$ cat src/rtl/key_calc_pkg.sv
// key_calc_pkg: shared constants and helpers for the keyboard calculator.
//   - PS/2 set-2 scancodes for digits, operators, Enter and Esc
//   - controller state and operator encodings
//   - RES_W: width of the binary result fed to the BCD converter
//   - decode_digit / bin7_to_bcd helpers
package key_calc_pkg;

  localparam int RES_W = 14;

  localparam logic [7:0] SC_D0    = 8'h45;
  localparam logic [7:0] SC_D1    = 8'h16;
  localparam logic [7:0] SC_D2    = 8'h1E;
  localparam logic [7:0] SC_D3    = 8'h26;
  localparam logic [7:0] SC_D4    = 8'h25;
  localparam logic [7:0] SC_D5    = 8'h2E;
  localparam logic [7:0] SC_D6    = 8'h36;
  localparam logic [7:0] SC_D7    = 8'h3D;
  localparam logic [7:0] SC_D8    = 8'h3E;
  localparam logic [7:0] SC_D9    = 8'h46;
  localparam logic [7:0] SC_ADD   = 8'h1C;
  localparam logic [7:0] SC_SUB   = 8'h1B;
  localparam logic [7:0] SC_MUL   = 8'h3A;
  localparam logic [7:0] SC_ENTER = 8'h5A;
  localparam logic [7:0] SC_ESC   = 8'h76;

  typedef enum logic [1:0] {S_OPA, S_OPB, S_CONV, S_RESULT} state_t;
  typedef enum logic [1:0] {OP_ADD, OP_SUB, OP_MUL} op_t;

  // Returns {is_digit, value}.
  function automatic logic [4:0] decode_digit(input logic [7:0] sc);
    case (sc)
      SC_D0:   return {1'b1, 4'd0};
      SC_D1:   return {1'b1, 4'd1};
      SC_D2:   return {1'b1, 4'd2};
      SC_D3:   return {1'b1, 4'd3};
      SC_D4:   return {1'b1, 4'd4};
      SC_D5:   return {1'b1, 4'd5};
      SC_D6:   return {1'b1, 4'd6};
      SC_D7:   return {1'b1, 4'd7};
      SC_D8:   return {1'b1, 4'd8};
      SC_D9:   return {1'b1, 4'd9};
      default: return 5'd0;
    endcase
  endfunction

  // Combinational double-dabble for operands (0..99): returns {tens, ones}.
  function automatic logic [7:0] bin7_to_bcd(input logic [6:0] v);
    logic [14:0] sh;
    sh = {8'd0, v};
    for (int i = 0; i < 7; i++) begin
      if (sh[10:7] >= 4'd5) sh[10:7] = sh[10:7] + 4'd3;
      if (sh[14:11] >= 4'd5) sh[14:11] = sh[14:11] + 4'd3;
      sh = sh << 1;
    end
    return sh[14:7];
  endfunction

endpackage

$ cat src/rtl/key_calc_ctrl_bin2bcd.sv
// bin2bcd_seq: sequential shift-and-add-3 binary to BCD converter.
//   clk, rst   : clock, asynchronous active-high reset
//   i_start    : one-cycle pulse, samples i_bin
//   i_bin      : RES_W-bit binary input
//   o_bcd      : 4 BCD digits (valid once o_done is seen)
//   o_last     : high in the cycle whose clock edge performs the final shift
//   o_done     : one-cycle pulse, CONV_CYCLES cycles after i_start
module bin2bcd_seq
  import key_calc_pkg::*;
#(
  parameter int CONV_CYCLES = 14
) (
  input  logic             clk,
  input  logic             rst,
  input  logic             i_start,
  input  logic [RES_W-1:0] i_bin,
  output logic [15:0]      o_bcd,
  output logic             o_last,
  output logic             o_done
);

  localparam int SH_W  = 16 + RES_W;
  localparam int CNT_W = $clog2(CONV_CYCLES + 1);

  logic [SH_W-1:0]  r_sh;
  logic [CNT_W-1:0] r_cnt;
  logic             r_active;
  logic             r_done;
  logic [SH_W-1:0]  w_adj;

  // Add 3 to every BCD nibble that is 5 or more before the next shift.
  assign w_adj[RES_W-1:0] = r_sh[RES_W-1:0];
  for (genvar gi = 0; gi < 4; gi++) begin : g_add3
    assign w_adj[RES_W+4*gi +: 4] = (r_sh[RES_W+4*gi +: 4] >= 4'd5) ?
                                    r_sh[RES_W+4*gi +: 4] + 4'd3 :
                                    r_sh[RES_W+4*gi +: 4];
  end

  // The load edge also performs the first shift (BCD field is empty then),
  // so the final shift happens CONV_CYCLES-1 edges later.
  always_ff @(posedge clk or posedge rst) begin
    if (rst) begin
      r_sh     <= '0;
      r_cnt    <= '0;
      r_active <= 1'b0;
      r_done   <= 1'b0;
    end else begin
      r_done <= 1'b0;
      if (i_start) begin
        r_sh     <= {16'd0, i_bin} << 1;
        r_cnt    <= CNT_W'(CONV_CYCLES - 1);
        r_active <= 1'b1;
      end else if (r_active) begin
        r_sh  <= w_adj << 1;
        r_cnt <= r_cnt - 1'b1;
        if (r_cnt == CNT_W'(1)) begin
          r_active <= 1'b0;
          r_done   <= 1'b1;
        end
      end
    end
  end

  assign o_bcd  = r_sh[SH_W-1 -: 16];
  assign o_last = r_active && (r_cnt == CNT_W'(1));
  assign o_done = r_done;

endmodule

$ cat src/rtl/key_calc_ctrl.sv
// key_calc_ctrl: two-operand decimal calculator driven by PS/2 key presses,
// with a time-multiplexed 4-digit 7-segment display.
//   clk, rst     : clock, asynchronous active-high reset
//   key_down     : per-scancode pressed map
//   last_change  : latest scancode, bit 8 = extended prefix
//   key_valid    : pulse on each make/break
//   ssd_ctl      : active-low one-hot digit enable, 4'b1111 = blank
//   ssd_bcd      : BCD value of the enabled digit
//   neg          : negative subtraction result (S_RESULT only)
//   busy         : BCD conversion in progress
module key_calc_ctrl
  import key_calc_pkg::*;
#(
  parameter int SCAN_BITS   = 17,
  parameter int CONV_CYCLES = 14
) (
  input  logic         clk,
  input  logic         rst,
  input  logic [511:0] key_down,
  input  logic [8:0]   last_change,
  input  logic         key_valid,
  output logic [3:0]   ssd_ctl,
  output logic [3:0]   ssd_bcd,
  output logic         neg,
  output logic         busy
);

  state_t             r_state;
  op_t                r_op;
  logic [6:0]         r_a, r_b;
  logic [1:0]         r_cnt_a, r_cnt_b;
  logic [RES_W-1:0]   r_res;
  logic               r_res_neg, r_start, r_busy, r_neg;
  logic [SCAN_BITS-1:0] r_scan;
  logic [3:0]         r_ssd_ctl, r_ssd_bcd;

  // Key event decode: only non-extended make codes count.
  logic       w_press;
  logic [7:0] w_sc;
  logic [4:0] w_dig;
  logic       w_is_digit, w_is_op, w_is_enter, w_is_esc;
  op_t        w_op;

  assign w_press    = key_valid && key_down[last_change] && !last_change[8];
  assign w_sc       = last_change[7:0];
  assign w_dig      = decode_digit(w_sc);
  assign w_is_digit = w_press && w_dig[4];
  assign w_is_op    = w_press && (w_sc == SC_ADD || w_sc == SC_SUB || w_sc == SC_MUL);
  assign w_is_enter = w_press && (w_sc == SC_ENTER);
  assign w_is_esc   = w_press && (w_sc == SC_ESC);

  always_comb begin
    w_op = OP_ADD;
    if (w_sc == SC_SUB) w_op = OP_SUB;
    else if (w_sc == SC_MUL) w_op = OP_MUL;
  end

  // Only evaluated while fewer than two digits are held, so the operand is
  // at most 9 and the 7-bit result cannot wrap.
  logic [6:0] w_a_next, w_b_next;
  assign w_a_next = 7'(r_a * 7'd10 + 7'(w_dig[3:0]));
  assign w_b_next = 7'(r_b * 7'd10 + 7'(w_dig[3:0]));

  logic [RES_W-1:0] w_res;
  logic             w_res_neg;
  always_comb begin
    w_res     = RES_W'(r_a) + RES_W'(r_b);
    w_res_neg = 1'b0;
    case (r_op)
      OP_SUB: begin
        w_res_neg = (r_a < r_b);
        w_res     = w_res_neg ? RES_W'(r_b - r_a) : RES_W'(r_a - r_b);
      end
      OP_MUL:  w_res = RES_W'(r_a) * RES_W'(r_b);
      default: w_res = RES_W'(r_a) + RES_W'(r_b);
    endcase
  end

  logic [15:0] w_bcd;
  logic        w_last;
  logic        w_done_unused;

  bin2bcd_seq #(.CONV_CYCLES(CONV_CYCLES)) u_bin2bcd (
    .clk     (clk),
    .rst     (rst),
    .i_start (r_start),
    .i_bin   (r_res),
    .o_bcd   (w_bcd),
    .o_last  (w_last),
    .o_done  (w_done_unused)
  );

  // Leaving S_CONV on the final-shift flag (rather than the done pulse)
  // makes S_RESULT coincide with the first cycle of valid BCD.
  always_ff @(posedge clk or posedge rst) begin
    if (rst) begin
      r_state   <= S_OPA;
      r_op      <= OP_ADD;
      r_a       <= '0;
      r_b       <= '0;
      r_cnt_a   <= '0;
      r_cnt_b   <= '0;
      r_res     <= '0;
      r_res_neg <= 1'b0;
      r_start   <= 1'b0;
      r_busy    <= 1'b0;
      r_neg     <= 1'b0;
    end else begin
      r_start <= 1'b0;
      if (w_is_esc && r_state != S_CONV) begin
        r_state   <= S_OPA;
        r_op      <= OP_ADD;
        r_a       <= '0;
        r_b       <= '0;
        r_cnt_a   <= '0;
        r_cnt_b   <= '0;
        r_res     <= '0;
        r_res_neg <= 1'b0;
        r_busy    <= 1'b0;
        r_neg     <= 1'b0;
      end else begin
        case (r_state)
          S_OPA: begin
            if (w_is_digit && r_cnt_a < 2'd2) begin
              r_a     <= w_a_next;
              r_cnt_a <= r_cnt_a + 2'd1;
            end else if (w_is_op && r_cnt_a != 2'd0) begin
              r_op    <= w_op;
              r_state <= S_OPB;
            end
          end
          S_OPB: begin
            if (w_is_digit && r_cnt_b < 2'd2) begin
              r_b     <= w_b_next;
              r_cnt_b <= r_cnt_b + 2'd1;
            end else if (w_is_op) begin
              r_op <= w_op;
            end else if (w_is_enter && r_cnt_b != 2'd0) begin
              r_res     <= w_res;
              r_res_neg <= w_res_neg;
              r_start   <= 1'b1;
              r_busy    <= 1'b1;
              r_state   <= S_CONV;
            end
          end
          S_CONV: begin
            if (w_last) begin
              r_busy  <= 1'b0;
              r_neg   <= r_res_neg;
              r_state <= S_RESULT;
            end
          end
          default: begin
            if (w_is_digit) begin
              r_a     <= 7'(w_dig[3:0]);
              r_cnt_a <= 2'd1;
              r_b     <= '0;
              r_cnt_b <= '0;
              r_neg   <= 1'b0;
              r_state <= S_OPA;
            end else if (w_is_op && !r_res_neg && r_res <= RES_W'(99)) begin
              // Chain: the previous result becomes operand A.
              r_a     <= 7'(r_res);
              r_cnt_a <= 2'd2;
              r_b     <= '0;
              r_cnt_b <= '0;
              r_op    <= w_op;
              r_neg   <= 1'b0;
              r_state <= S_OPB;
            end
          end
        endcase
      end
    end
  end

  // Display content and leading-zero blanking.
  logic [7:0]  w_a_bcd, w_b_bcd;
  logic [15:0] w_digits;
  logic [3:0]  w_show, w_res_show;
  logic [1:0]  w_idx;

  assign w_a_bcd = bin7_to_bcd(r_a);
  assign w_b_bcd = bin7_to_bcd(r_b);

  // A result digit is lit when it or any more-significant digit is nonzero.
  assign w_res_show[0] = 1'b1;
  for (genvar gi = 1; gi < 4; gi++) begin : g_res_blank
    assign w_res_show[gi] = |w_bcd[15:4*gi];
  end

  always_comb begin
    w_digits = 16'h0000;
    w_show   = 4'b0001;
    case (r_state)
      S_OPA: begin
        w_digits = {8'h00, w_a_bcd};
        w_show   = {2'b00, (w_a_bcd[7:4] != 4'd0), 1'b1};
      end
      S_OPB, S_CONV: begin
        w_digits = {8'h00, w_b_bcd};
        w_show   = {2'b00, (w_b_bcd[7:4] != 4'd0), 1'b1};
      end
      default: begin
        w_digits = w_bcd;
        w_show   = w_res_show;
      end
    endcase
  end

  assign w_idx = r_scan[SCAN_BITS-1 -: 2];

  always_ff @(posedge clk or posedge rst) begin
    if (rst) begin
      r_scan    <= '0;
      r_ssd_ctl <= 4'b1110;
      r_ssd_bcd <= 4'd0;
    end else begin
      r_scan    <= r_scan + 1'b1;
      r_ssd_ctl <= w_show[w_idx] ? ~(4'b0001 << w_idx) : 4'b1111;
      r_ssd_bcd <= w_show[w_idx] ? w_digits[{w_idx, 2'b00} +: 4] : 4'd0;
    end
  end

  assign ssd_ctl = r_ssd_ctl;
  assign ssd_bcd = r_ssd_bcd;
  assign neg     = r_neg;
  assign busy    = r_busy;

endmodule

$ cat config.mk
export PLATFORM = ihp-sg13g2
export DESIGN_NAME = key_calc_ctrl
export DESIGN_NICKNAME = d
export VERILOG_FILES = /design/src/rtl/key_calc_pkg.sv /design/src/rtl/key_calc_ctrl_bin2bcd.sv /design/src/rtl/key_calc_ctrl.sv
export SDC_FILE = /design/constraint.sdc
export NUM_CORES = 1
export LEC_CHECK = 0
export BUFFER_PORTS_ARGS = -buffer_cell sg13g2_buf_1
export CELL_PAD_IN_SITES_DETAIL_PLACEMENT = 1
export CELL_PAD_IN_SITES_GLOBAL_PLACEMENT = 2
export CORE_MARGIN = 22
export CORE_UTILIZATION = 33
export CTS_BUF_LIST = sg13g2_buf_16
export CTS_CLUSTER_DIAMETER = 30
export DETAILED_ROUTE_END_ITERATION = 10
export GPL_ROUTABILITY_DRIVEN = 0
export GPL_TIMING_DRIVEN = 1
export PLACE_DENSITY_LB_ADDON = 0.08
export REMOVE_ABC_BUFFERS = 1
export SLEW_MARGIN = 20
export SYNTH_ARGS = -nofsm -noshare
export SYNTH_HDL_FRONTEND = slang
export SYNTH_SLANG_ARGS = --single-unit
export TNS_END_PERCENT = 50
$ cat constraint.sdc
create_clock -name clk -period 5.8 [get_ports clk]
set_input_delay 0.29 -clock clk [delete_from_list [all_inputs] [get_ports clk]]
set_output_delay 0.29 -clock clk [all_outputs]
set_load 0.005 [all_outputs]
==> results of run 1 <==
critical path: cells and delay by family:
| kind | cells | cell delay [ns] |
|---|---|---|
| AOI/OAI and AO/OA | 1 | 0.19 |
| muxes | 5 | 0.86 |
| buffers and inverters | 4 | 1.17 |
| and+or+nand+nor | 2 | 0.90 |
flip-flops by register name, indices dropped and copies added (netlist names), 2 cells and up:
signal,flops
r_b,7
ssd_bcd,4
r_op,2
r_cnt_b,2
r_a,7
u_bin2bcd.r_sh,29
r_cnt_a,2
r_state,2
u_bin2bcd.r_cnt,4
r_res,14
ssd_ctl,4
r_scan,17
power groups by stage:
| stage | registers [mW] | logic, mW | clock network [mW] |
|---|---|---|---|
| finish | 0.953 | 0.260 | 0.657 |
| CTS | 0.953 | 0.262 | 0.671 |
| floorplan | 0.965 | 0.143 | 0 |
| detailed placement | 0.961 | 0.261 | 0 |
| global placement | 0.961 | 0.257 | 0 |
| global route | 0.954 | 0.282 | 0.696 |
final cells by class:
type,instances,area (um2),area share [%]
sequential,99,4850,21.18
clock buffer,17,771.1,3.367
inverter,60,328.4,1.434
multi-input combinational,1155,13830,60.41
timing repair buffer,420,3048,13.31
clock inverter,13,70.76,0.3090
per-stage QoR:
step	std cells	power (mW)	hold WS, ns
after global placement	1734	1.218	0.2703
after floorplan	1314	1.108	0.2590
after detailed placement	1734	1.222	0.2725
final	1764	1.871	0.2782
after CTS	1764	1.886	0.2833
after global routing	1764	1.932	0.2822
path summary, 6_finish.rpt:
kind                                            to  slack [ns]  depth (start not counted)
worst max-delay path                        r_b[3]        2.43                         12
worst min-delay path                     r_scan[2]        0.28                          1
worst max register to register           r_res[10]        2.77                         15
worst min register to register           r_scan[2]        0.28                          1
max in group asynchronous                r_scan[3]        4.28                          7
min in group asynchronous       u_bin2bcd.r_cnt[3]        0.34                          2
synth_stat cells (36+ instances only):
library cell and number:
a22oi_1 51, mux4_1 84, nand3_1 41, nor2_1 129, nand2_1 171, xnor2_1 91, o21ai_1 160, dfrbpq_1 99
and2_1 36, inv_1 59, buf_1 139, a21oi_1 107
routing by layer:
layer	up-vias	track usage, %	wire [um]
Metal4	0	0.2816	949
Metal2	5550	20.10	29880
Metal1	5921	-	-
Metal3	109	17.76	32670
Metal5	-	0	0
logic make-up (layout without fill, tap and decap cells):
logic type             Yosys count  count (layout)  synth area share, %
multiplexers                   111             111                17.97
AND/OR/NAND/NOR                548             548                22.52
flip-flops                      99              99                23.61
AO/OA/AOI/OAI                  371             371                18.03
buffers and inverters          235             510                9.037
XOR/XNOR                       125             125                8.834
==> results, run 1 <==
- The run finished, with violations left.
- The checks that failed: max-fanout violations.
- The internal cell power is 1.510 mW.
- The overall die area is 86140 um2.
- The logic gate share of total power is 13.9%.
- The synthesis-stage register bit count is 99.
- The insertion delay of the later-clocked pin in the worst-skew pair is 0.22 ns.
- The setup total negative slack is 0 ns.
- After detailed routing, the average wire length per cell comes to 36.00 um.
- In this run, CTS created clock tree buffers numbering 17.
- The number of DRC markers after the initial detailed-route iteration is 536.
- The tree is rooted in a buf_16.
- The number of max-fanout violations in the final report was 1.
- 534 I/O pins were placed.
- The via count of the first global-routing pass is 12904.
- The number of sinks handled by clock tree synthesis is 99.
- Buffers inserted to repair hold after CTS numbered 0.
- The critical path starts at last_change[0].
- The power per standard cell area is 81.70 nW/um2.
- The kind of end point of the critical path is a flop.
- Entering global routing, the biggest net connects 17 pins.
- The type of the worst min-delay path is flop to flop.
- For this run, the total global-route usage over all layers was measured as 9.492%.
- The worst endpoint data arrival time is 3.43 ns.
- The library cell used most frequently in the layout, excluding fill and tap cells, is buf_1.
- The total DRC errors in the routed layout is 0.
- For this configuration, the core starts out at a cell density of 33.56%.
- The area added between synthesis and finish is 11.50%.
- At the placement stage, the worst setup path has a slack of 2.136 ns.
- The dominant cell type by area after synthesis is dfrbpq_1.
- The total of endpoints with negative setup slack in the final report is 0.
- After detailed routing, the total wire length is 63.50 mm.
- The slowest stage of the critical path is the nand3b_1 cell.
- Summing all non-filler instances in the final layout gives an area of 22900 um2.
- The count of endpoints failing hold in the final timing report is 0.
- Clock-pin slew was measured on the worst setup and hold paths at 0.03 ns.
- In this run the critical register-to-register path is launched from r_b[2].
- The count of maximum capacitance violations is 0.
- The share of total power dissipated in the clock network is 35.1%.
- Once detail routing completed, the nets flagged for antenna violations numbered 0.
- The cell area after placement is 22060 um2.
- The number of H-tree levels is 4.
- The peak fanout along the critical path is 8.
- Summed over all cells, the static leakage comes to 2319 nW.
- The synthesized design devotes to its leading area cell type 23.61% of total area.
- The post-synthesis instance area is 20540 um2.
- Measured on the finished design, the core utilization comes to 37.42%.
- The proportion of synthesized chip area in sequential cells is 23.61%.
- The worst hold path begins at r_scan[2].
- The global route total overflow is 0.
- The count of buffers added on input and output ports is 277.
- From bottom edge to top edge, the die measures 293.5 um.
- The initial antenna violation count is 0.
- Synthesis instantiated 38 different standard cells from the library.
- By area the synthesized netlist is led by dfrbpq_1 (24%), mux4_1 (16%), o21ai_1 (7.1%).
- In this run the horizontal extent of the chip is 293.5 um.
- In the final design database the tool counted 2277 nets.
- The total area inside the core boundary comes to 61210 um2.
- The kind of critical path is primary input to flop.
- The count of final max-slew check failures is 0.
- The wire length of the first global-routing pass is 93.60 mm.
- The per-cell via count in the routed design is 6.565.
- Headroom to the max-slew limit came out at 73.76%.
- The number of vias in the routed layout is 11580.
- The number of setup buffers added after CTS is 0.
- The clock period minus worst slack is 3.370 ns.
- The required arrival time at the worst endpoint is 5.86 ns.
- The sequential group share of total power is 50.9%.
- The count of yosys warnings during synthesis is 1.
- The clock tree from TritonCTS is built.
- The share of the cycle needed by the critical path after routing is 58.11%.
- The design received a total of 0 well taps at floorplan.
- In this run, post-CTS repair resized a total of 0 instances.
- After synthesis, the mean cell area works out to 13.80 um2.
- The pre-antenna-repair detailed-routing pass consisted of 5 iterations.
- The number of buffers on the longest clock path is 2.
- The repair_antennas step left the layout with diodes totalling 0.
- Setup repair after global routing left no endpoint under its margin.
- In the synthesized netlist the dominant register cell turns out to be dfrbpq_1.
- The filler cell count in the final layout is 4582.
- After layout, the worst setup slack is 2.430 ns.
- Traced cell by cell, the critical path runs through buf_1, buf_1, buf_1, buf_1, mux4_1, mux4_1, mux4_1, mux2_1, mux2_1, nand3_1, nand3b_1, o21ai_1.
- The highest ir drop seen on vdd is 0.003986 V.
- The achievable frequency is 296.7 MHz.
- The net load switching power is 358.8 uW.
- The cell row count is 65.
- The library cells used most frequently in the layout, excluding fill and tap cells, are buf_1 (420), nand2_1 (171), o21ai_1 (160).
- The cell repeated most along the worst path is buf_1.
- The post-synthesis instance total is 1489.
- Of the cells placed in the final design, the portion with a size suffix greater than 1 is 1.474%.
- The clock tree skew after final layout is 0.02170 ns.
- For this run, the slowest stage of the critical path takes 0.52 ns.
- The kind of start point of the critical path is a primary input.
- The HPWL reported at the end of detailed placement is 54.51 mm.
- For the pin with the worst max-slew slack, the measured transition is 0.6581 ns.
- The switching part of the total is 19.17%.
Note: power is estimated with default switching activity, not from simulation.
==> inputs of run 2 (changes only) <==
CORE_UTILIZATION = 27   (was 33)
clock period = 2.9 ns   (was 5.8 ns; I/O delays follow)
==> run 2 against run 1 <==
  * The flow still finishes with violations (max-fanout violations)
  * Core utilization fell by 6.1 points
  * Design area is 2.5% higher
  * Power rose by 100%
  * Critical endpoint is now r_res[10]
  * Largest power group unchanged
  * Highest routed layer is now Metal5
==> results, run 2 (synthesis gave the netlist of run 1 again) <==
- The logic gate share of total power is 14.2% (+0.3 points).
- The starting density of the core is 27.39% (-6.2 points).
- The kind of start point of the critical path is a flop.
- The internal cell power is 3.029 mW (+100%).
- The share of layout cells above drive strength 1 is 3.074% (+1.6 points).
- The top cell types in the final layout, fill and taps aside, are buf_1 (448), nand2_1 (171), o21ai_1 (160).
- The critical path is of the flop to flop type.
- The count of endpoints failing hold in the final timing report was 0 (unchanged).
- The placed instance count was 1785 (+2.9%).
- The leakage power of the design is 3145 nW (+36%).
- Traced cell by cell, the critical path runs through buf_1, nand2_1, xor2_1, a21oi_1, a221oi_1, xnor2_1, xor2_1, o21ai_1, a221oi_1, o21ai_1, o21ai_1, nand4_1, xnor2_1, o21ai_1.
- The worst endpoint data arrival time is 2.80 ns (-0.63 ns).
- The I/O pin count came to 534 (unchanged).
- The root buffer cell chosen for the clock tree is buf_16.
- The area added between synthesis and finish is 14.27%.
- The overall die area is 102300 um2 (+19%).
- The insertion delay of the later-clocked pin in the worst-skew pair is 0.23 ns (about the same).
- The number of input and output port buffers inserted was 277 (unchanged).
- The cell row count is 72 (+11%).
- The sequential group share of total power is 50.4% (-0.5 points).
- The mean routed wirelength per cell came to 36.58 um (+1.6%).
- The checks that failed: max-fanout violations.
- The run finished, with violations left.
- The number of max-fanout violations in the final report came to 1 (unchanged).
- The final routed wirelength across all metal layers is 66.79 mm (+5.2%).
- The remaining antenna violation count after routing came to 0 (unchanged).
- Of the available clock period, the critical path in the final layout requires 93.29%.
- The highest ir drop seen on vdd is 0.01227 V (+210%).
- The number of H-tree levels was 4 (unchanged).
- The clock network power share came to 35.3% (+0.2 points).
- Counting stages on the worst path, the most repeated cell is o21ai_1.
- The vertical die dimension is 319.8 um (+9.0%).
- The length of the first detailed-routing pass in iterations came to 4 (-1).
- The count of maximum capacitance violations is 0 (unchanged).
- The clock edge transition at the registers on the reported setup and hold paths is 0.03 ns (about the same).
- The total of endpoints with negative setup slack in the final report is 0 (unchanged).
- The largest registers in the layout are u_bin2bcd.r_sh x29, r_scan x17, r_res x14.
- The largest individual stage delay along the critical path comes from the cell dfrbpq_1.
- The number of sinks handled by clock tree synthesis is 99 (unchanged).
- The number of vias in the routed layout is 11543 (-0.32%).
- The total number of nets in the final design was 2335 (+2.5%).
- The CTS buffer count is 17 (unchanged).
- The non-filler instance count after layout is 1826 (+3.5%).
- The count of final max-slew check failures was 0 (unchanged).
- The number of well-tap cells placed is 0 (unchanged).
- The clock tree from TritonCTS is built.
- The final worst hold slack is 0.2666 ns (-0.01159 ns).
- The via count of the first global-routing pass came to 13166 (+2.0%).
- The worst stage delay on the critical path is 0.33 ns (-0.19 ns).
- The number of DRC markers after the initial detailed-route iteration is 422 (-21%).
- The buffer and inverter count on the worst path came to 1 (-3).
- STA classifies the critical path endpoint as a flop.
- The power per standard cell area was 160.9 nW/um2 (+97%).
- The overall global routing resource usage is 8.414% (-1.1 points).
- The flip-flop count of the largest register after layout is 29 (unchanged).
- The initial antenna violation count is 5 (+5).
- The per-cell via count in the routed design is 6.321 (-3.7%).
- The clock period minus worst slack is 2.705 ns.
- The HPWL reported at the end of detailed placement is 57.71 mm (+5.9%).
- The commonest non-fill, non-tap cell in the layout is buf_1.
- The path class of the tightest hold or removal check is primary input to flop.
- The register with the highest flop count is u_bin2bcd.r_sh.
- The slew at the pin closest to its max-slew limit is 0.4813 ns (-0.1767 ns).
- The max-slew headroom at the worst pin is 80.80% (+7.0 points).
- The largest net degree at the start of global routing is 17 (unchanged).
- The wire length of the first global-routing pass is 98.49 mm (+5.2%).
- The family with the most delay on the worst path is compound AO/OA/AOI/OAI gates.
- The horizontal die dimension is 319.8 um (+9.0%).
- The global route total overflow is 0 (unchanged).
- The total chip power is 3.775 mW (+100%).
- The required arrival time at the worst endpoint is 2.99 ns (-2.87 ns).
- The number of buffers on the longest clock path is 2 (unchanged).
- The switching part of the total is 19.68% (+0.51 points).
- The clock tree skew after final layout was 0.02196 ns (+0.0002601 ns).
- Based on the critical path, the design can be clocked at up to 369.6 MHz.
- The filler cell count in the final layout is 5676 (+24%).
- The placeable core region is 74990 um2 (+23%).
- The peak fanout along the critical path is 8 (unchanged).
- The total DRC errors in the routed layout came to 0 (unchanged).
- The net load switching power is 743.2 uW (+110%).
## run 2: power groups by stage
stage	logic, mW	registers, mW	clock network, mW
2_1_floorplan	0.285	1.93	0
3_3_place_gp	0.535	1.92	0
3_5_place_dp	0.542	1.92	0
4_1_cts	0.543	1.90	1.37
5_1_grt	0.588	1.90	1.42
6_report	0.538	1.90	1.33
## run 2: repair_timing
action,CTS,global route
setup buffers,0,7
hold buffers,0,0
setup endpoints to repair,0,6
gates resized for setup,0,2
## run 2: layout make-up
type                       instances  area (um2)  area share, %
sequential                        99        4850          20.66
clock inverter                    13       70.76         0.3015
clock buffer                      17       771.1          3.285
timing repair buffer             478        3594          15.31
multi-input combinational       1155       13830          58.94
inverter                          60       328.4          1.399
antenna                            4       21.77        0.09276
## run 2: metrics by stage
step	setup WS (ns)	util [%]	setup TNS, ns	area, um2
floorplan	0.2989	-	0	19010
global placement	0.1114	30.07	0	22550
detailed placement	0.09654	30.07	0	22550
CTS	0.1025	31.19	0	23390
global route	-0.009642	31.30	-0.009642	23470
finish	0.1946	31.30	0	23470
## run 2: worst paths after layout
check / from / end / slack (ns) / depth (start not counted)
max: r_a[1] / r_res[10] / 0.19 / 14
min: last_change[7] / r_op[1] / 0.27 / 3
max reg2reg: r_a[1] / r_res[10] / 0.19 / 14
min reg2reg: r_scan[8] / r_scan[8] / 0.28 / 1
max in group asynchronous: rst / r_scan[2] / 1.80 / 6
min in group asynchronous: rst / u_bin2bcd.r_cnt[0] / 0.29 / 2
## run 2: worst min-delay path: stages
cell and delay [ns]:
buf_1 0.11, nor4_1 0.08, mux2_1 0.11
## run 2: layer usage
metal / part of all wire (%) / global-route usage [%] / wire [um]
Metal5: 0.021 / 0 / 14
Metal4: 0.86 / 0.2871 / 573
Metal3: 51 / 15.51 / 34110
Metal2: 48 / 18.04 / 32100
==> inputs of run 3 (changes only) <==
SETUP_SLACK_MARGIN = 0.3   (was not set)
==> run 3 against run 2 <==
  * The run still ends with max-fanout violations unresolved
  * Flip-flop and latch count unchanged
  * Sequential power about the same
  * Critical path depth increased by 3
  * Combinational power about the same
  * Power increased by 0.15%
  * Register-to-register slack improved by 0.24 ns
  * Die area unchanged
  * Clock-buffer cell count unchanged
  * Clock power about the same
==> results, run 3 (synthesis gave the netlist of run 1 again) <==
- The flow ran to the end, but the final reports show violations.
- The final reports fail on max-fanout violations.
- The setup total negative slack is 0 ns (unchanged).
- The number of DRC markers after the initial detailed-route iteration is 399 (-5.5%).
- The net load switching power is 744.9 uW (+0.23%).
- The worst hold path cell count was 3 (unchanged).
- The insertion delay of the later-clocked pin in the worst-skew pair came to 0.23 ns (about the same).
- The share of the cycle needed by the critical path after routing was 85.10% (-8.2 points).
- The remaining antenna violation count after routing is 0 (unchanged).
- The clock period minus worst slack is 2.468 ns (-0.2374 ns).
- The total chip power is 3.781 mW (+0.15%).
- The share of layout cells above drive strength 1 is 5.125% (+2.1 points).
- The highest ir drop seen on vdd was 0.01220 V (-0.54%).
- The logic depth of the worst register-to-register path is 17 (+3).
- The kind of critical path is flop to flop.
- The worst setup path is launched from a flop.
- The largest registers in the layout are u_bin2bcd.r_sh x29, r_scan x17, r_res x14.
- Ranked by flip-flop count, first place goes to u_bin2bcd.r_sh.
- The worst endpoint data arrival time came to 2.56 ns (-0.24 ns).
- The commonest non-fill, non-tap cell in the layout is buf_1.
- The launching point of the worst reg2reg path is r_a[0].
- The logic gate share of total power is 14.3% (about the same).
- The peak fanout along the critical path came to 8 (unchanged).
- The timing startpoint of the critical path is r_a[0].
- The overall global routing resource usage is 8.460% (+0.046 points).
- The via count of the first global-routing pass is 13235 (+0.52%).
- The initial antenna violation count was 5 (unchanged).
- The placeable core region is 74990 um2 (unchanged).
- The cell at the root of the clock tree is buf_16.
- The total of endpoints with negative setup slack in the final report is 0 (unchanged).
- The reg2reg setup slack is 0.43 ns (+0.24 ns).
- The count of endpoints failing hold in the final timing report was 0 (unchanged).
- The total DRC errors in the routed layout is 0 (unchanged).
- In this run the worst hold path is classified as primary input to flop.
- The horizontal die dimension is 319.8 um (unchanged).
- The number of max-fanout violations in the final report is 1 (unchanged).
- The worst hold path begins at last_change[7].
- The achievable frequency is 405.2 MHz (+9.6%).
- The final routed wirelength across all metal layers came to 67.46 mm (+1.0%).
- The number of well-tap cells placed came to 0 (unchanged).
- Leaving out fill and tap cells, the most frequent cells in the layout are buf_1 (477), nand2_1 (168), o21ai_1 (160).
- The HPWL reported at the end of detailed placement came to 57.71 mm (unchanged).
- The number of input and output port buffers inserted is 277 (unchanged).
- The number of H-tree levels is 4 (unchanged).
- The clock tree skew after final layout came to 0.02290 ns (+0.0009454 ns).
- TritonCTS built the clock tree.
- The cell area after placement is 22550 um2 (unchanged).
- The clock network power share came to 35.3% (about the same).
- The required arrival time at the worst endpoint is 2.99 ns (about the same).
- The finished layout cell area is 23980 um2 (+2.2%).
- The vertical die dimension was 319.8 um (unchanged).
- The filler cell count in the final layout was 5671 (-0.088%).
- STA classifies the critical path endpoint as a flop.
- The count of maximum capacitance violations is 0 (unchanged).
- The overall die area is 102300 um2 (unchanged).
- The wire length of the first global-routing pass is 99.09 mm (+0.61%).
- The area growth from synthesis to layout is 16.77%.
- The cell row count is 72 (unchanged).
- The count of final max-slew check failures is 0 (unchanged).
- The internal cell power came to 3.033 mW (+0.13%).
- Setup repair after global routing could not meet its margin everywhere.
- The clock edge transition at the registers on the reported setup and hold paths is 0.03 ns (about the same).
- The leakage power of the design is 3114 nW (-0.99%).
- The number of sinks handled by clock tree synthesis is 99 (unchanged).
- The number of buffers on the longest clock path was 2 (unchanged).
- The starting density of the core is 27.39% (unchanged).
- The per-cell via count in the routed design was 6.279 (-0.67%).
- The CTS buffer count came to 17 (unchanged).
- The sequential group share of total power is 50.4% (about the same).
- The I/O pin count came to 534 (unchanged).
- The slew at the pin closest to its max-slew limit came to 0.3455 ns (-0.1358 ns).
- The length of the first detailed-routing pass in iterations is 4 (unchanged).
- The max-slew headroom at the worst pin was 86.22% (+5.4 points).
- The hold buffer count at CTS is 0 (unchanged).
- The global route total overflow is 0 (unchanged).
- The power per standard cell area is 157.6 nW/um2 (-2.0%).
- The largest net degree at the start of global routing is 17 (unchanged).
- The mean routed wirelength per cell was 35.94 um (-1.7%).
- The number of vias in the routed layout was 11786 (+2.1%).
- The switching part of the total was 19.70% (about the same).
- The flip-flop count of the largest register after layout is 29 (unchanged).
- The total number of nets in the final design came to 2386 (+2.2%).
==> run 3: changes by cell type in the layout (fill, tap and decap cells not counted), moves of 2 or more <==
cell	previous run	this run
dfrbpq_1	99	90
buf_4	5	8
buf_2	22	39
nand2_1	171	168
buf_8	3	5
nand2_2	3	6
dfrbpq_2	0	9
buf_1	448	477
==> run 3: critical path, stage by stage, from the launching register on <==
cell and delay, ns:
dfrbpq_2 0.25, buf_8 0.12, buf_1 0.07, nand2_1 0.09, a21o_1 0.14, o21ai_1 0.06, xor2_1 0.21, a21o_1 0.18
nand4_1 0.18, buf_2 0.14, a221oi_1 0.14, or4_1 0.13, o21ai_1 0.05, buf_2 0.10, o21ai_1 0.06, nand4_1 0.18
xnor2_1 0.16, o21ai_1 0.09
==> run 3: repair_timing <==
item                                    in CTS  in global routing
gates resized for setup                      5                 32
setup buffers                               15                 43
endpoints found under the setup margin       6                 18
endpoints found under the hold margin        0                  0
pin swaps                                   10                 32
==> run 3: final cells by class <==
type                       count  area [um2]  area share, %
antenna                        4       21.77        0.09078
clock buffer                  17       771.1          3.215
clock inverter                13       70.76         0.2950
inverter                      60       328.4          1.369
multi-input combinational   1155       13880          57.86
sequential                    99        4866          20.29
timing repair buffer         529        4050          16.88
==> run 3: power by group through the flow <==
stage          combinational, mW  clock (mW)  sequential, mW
2_1_floorplan              0.285           0            1.93
6_report                   0.541        1.34            1.90
3_5_place_dp               0.542           0            1.92
3_3_place_gp               0.535           0            1.92
4_1_cts                    0.543        1.37            1.90
5_1_grt                    0.593        1.42            1.91
==> run 3: per-layer routing <==
| metal | wire (um) | vias to the layer above | GRT usage (%) | part of all wire [%] |
|---|---|---|---|---|
| Metal3 | 34240 | 69 | 15.54 | 51 |
| Metal5 | 14 | - | 0 | 0.021 |
| Metal2 | 32550 | 5572 | 18.22 | 48 |
| Metal4 | 650 | 2 | 0.2871 | 0.96 |
| Metal1 | - | 6143 | - | - |
==> run 3: worst paths after layout <==
| kind | end |
|---|---|
| min | r_op[1] |
| min reg2reg | r_scan[8] |
| max in group asynchronous | r_scan[2] |
| max | r_res[10] |
| max reg2reg | r_res[10] |
| min in group asynchronous | u_bin2bcd.r_cnt[0] |
==> run 3: metrics by stage <==
step	std cells	setup slack, ns	hold WS (ns)	util [%]
global placement	1785	0.1114	0.2684	30.07
finish	1877	0.4320	0.2654	31.99
floorplan	1314	0.2989	0.2590	-
CTS	1830	0.2881	0.2537	31.38
detailed placement	1785	0.09654	0.2757	30.07
global route	1877	0.2728	0.2815	31.99
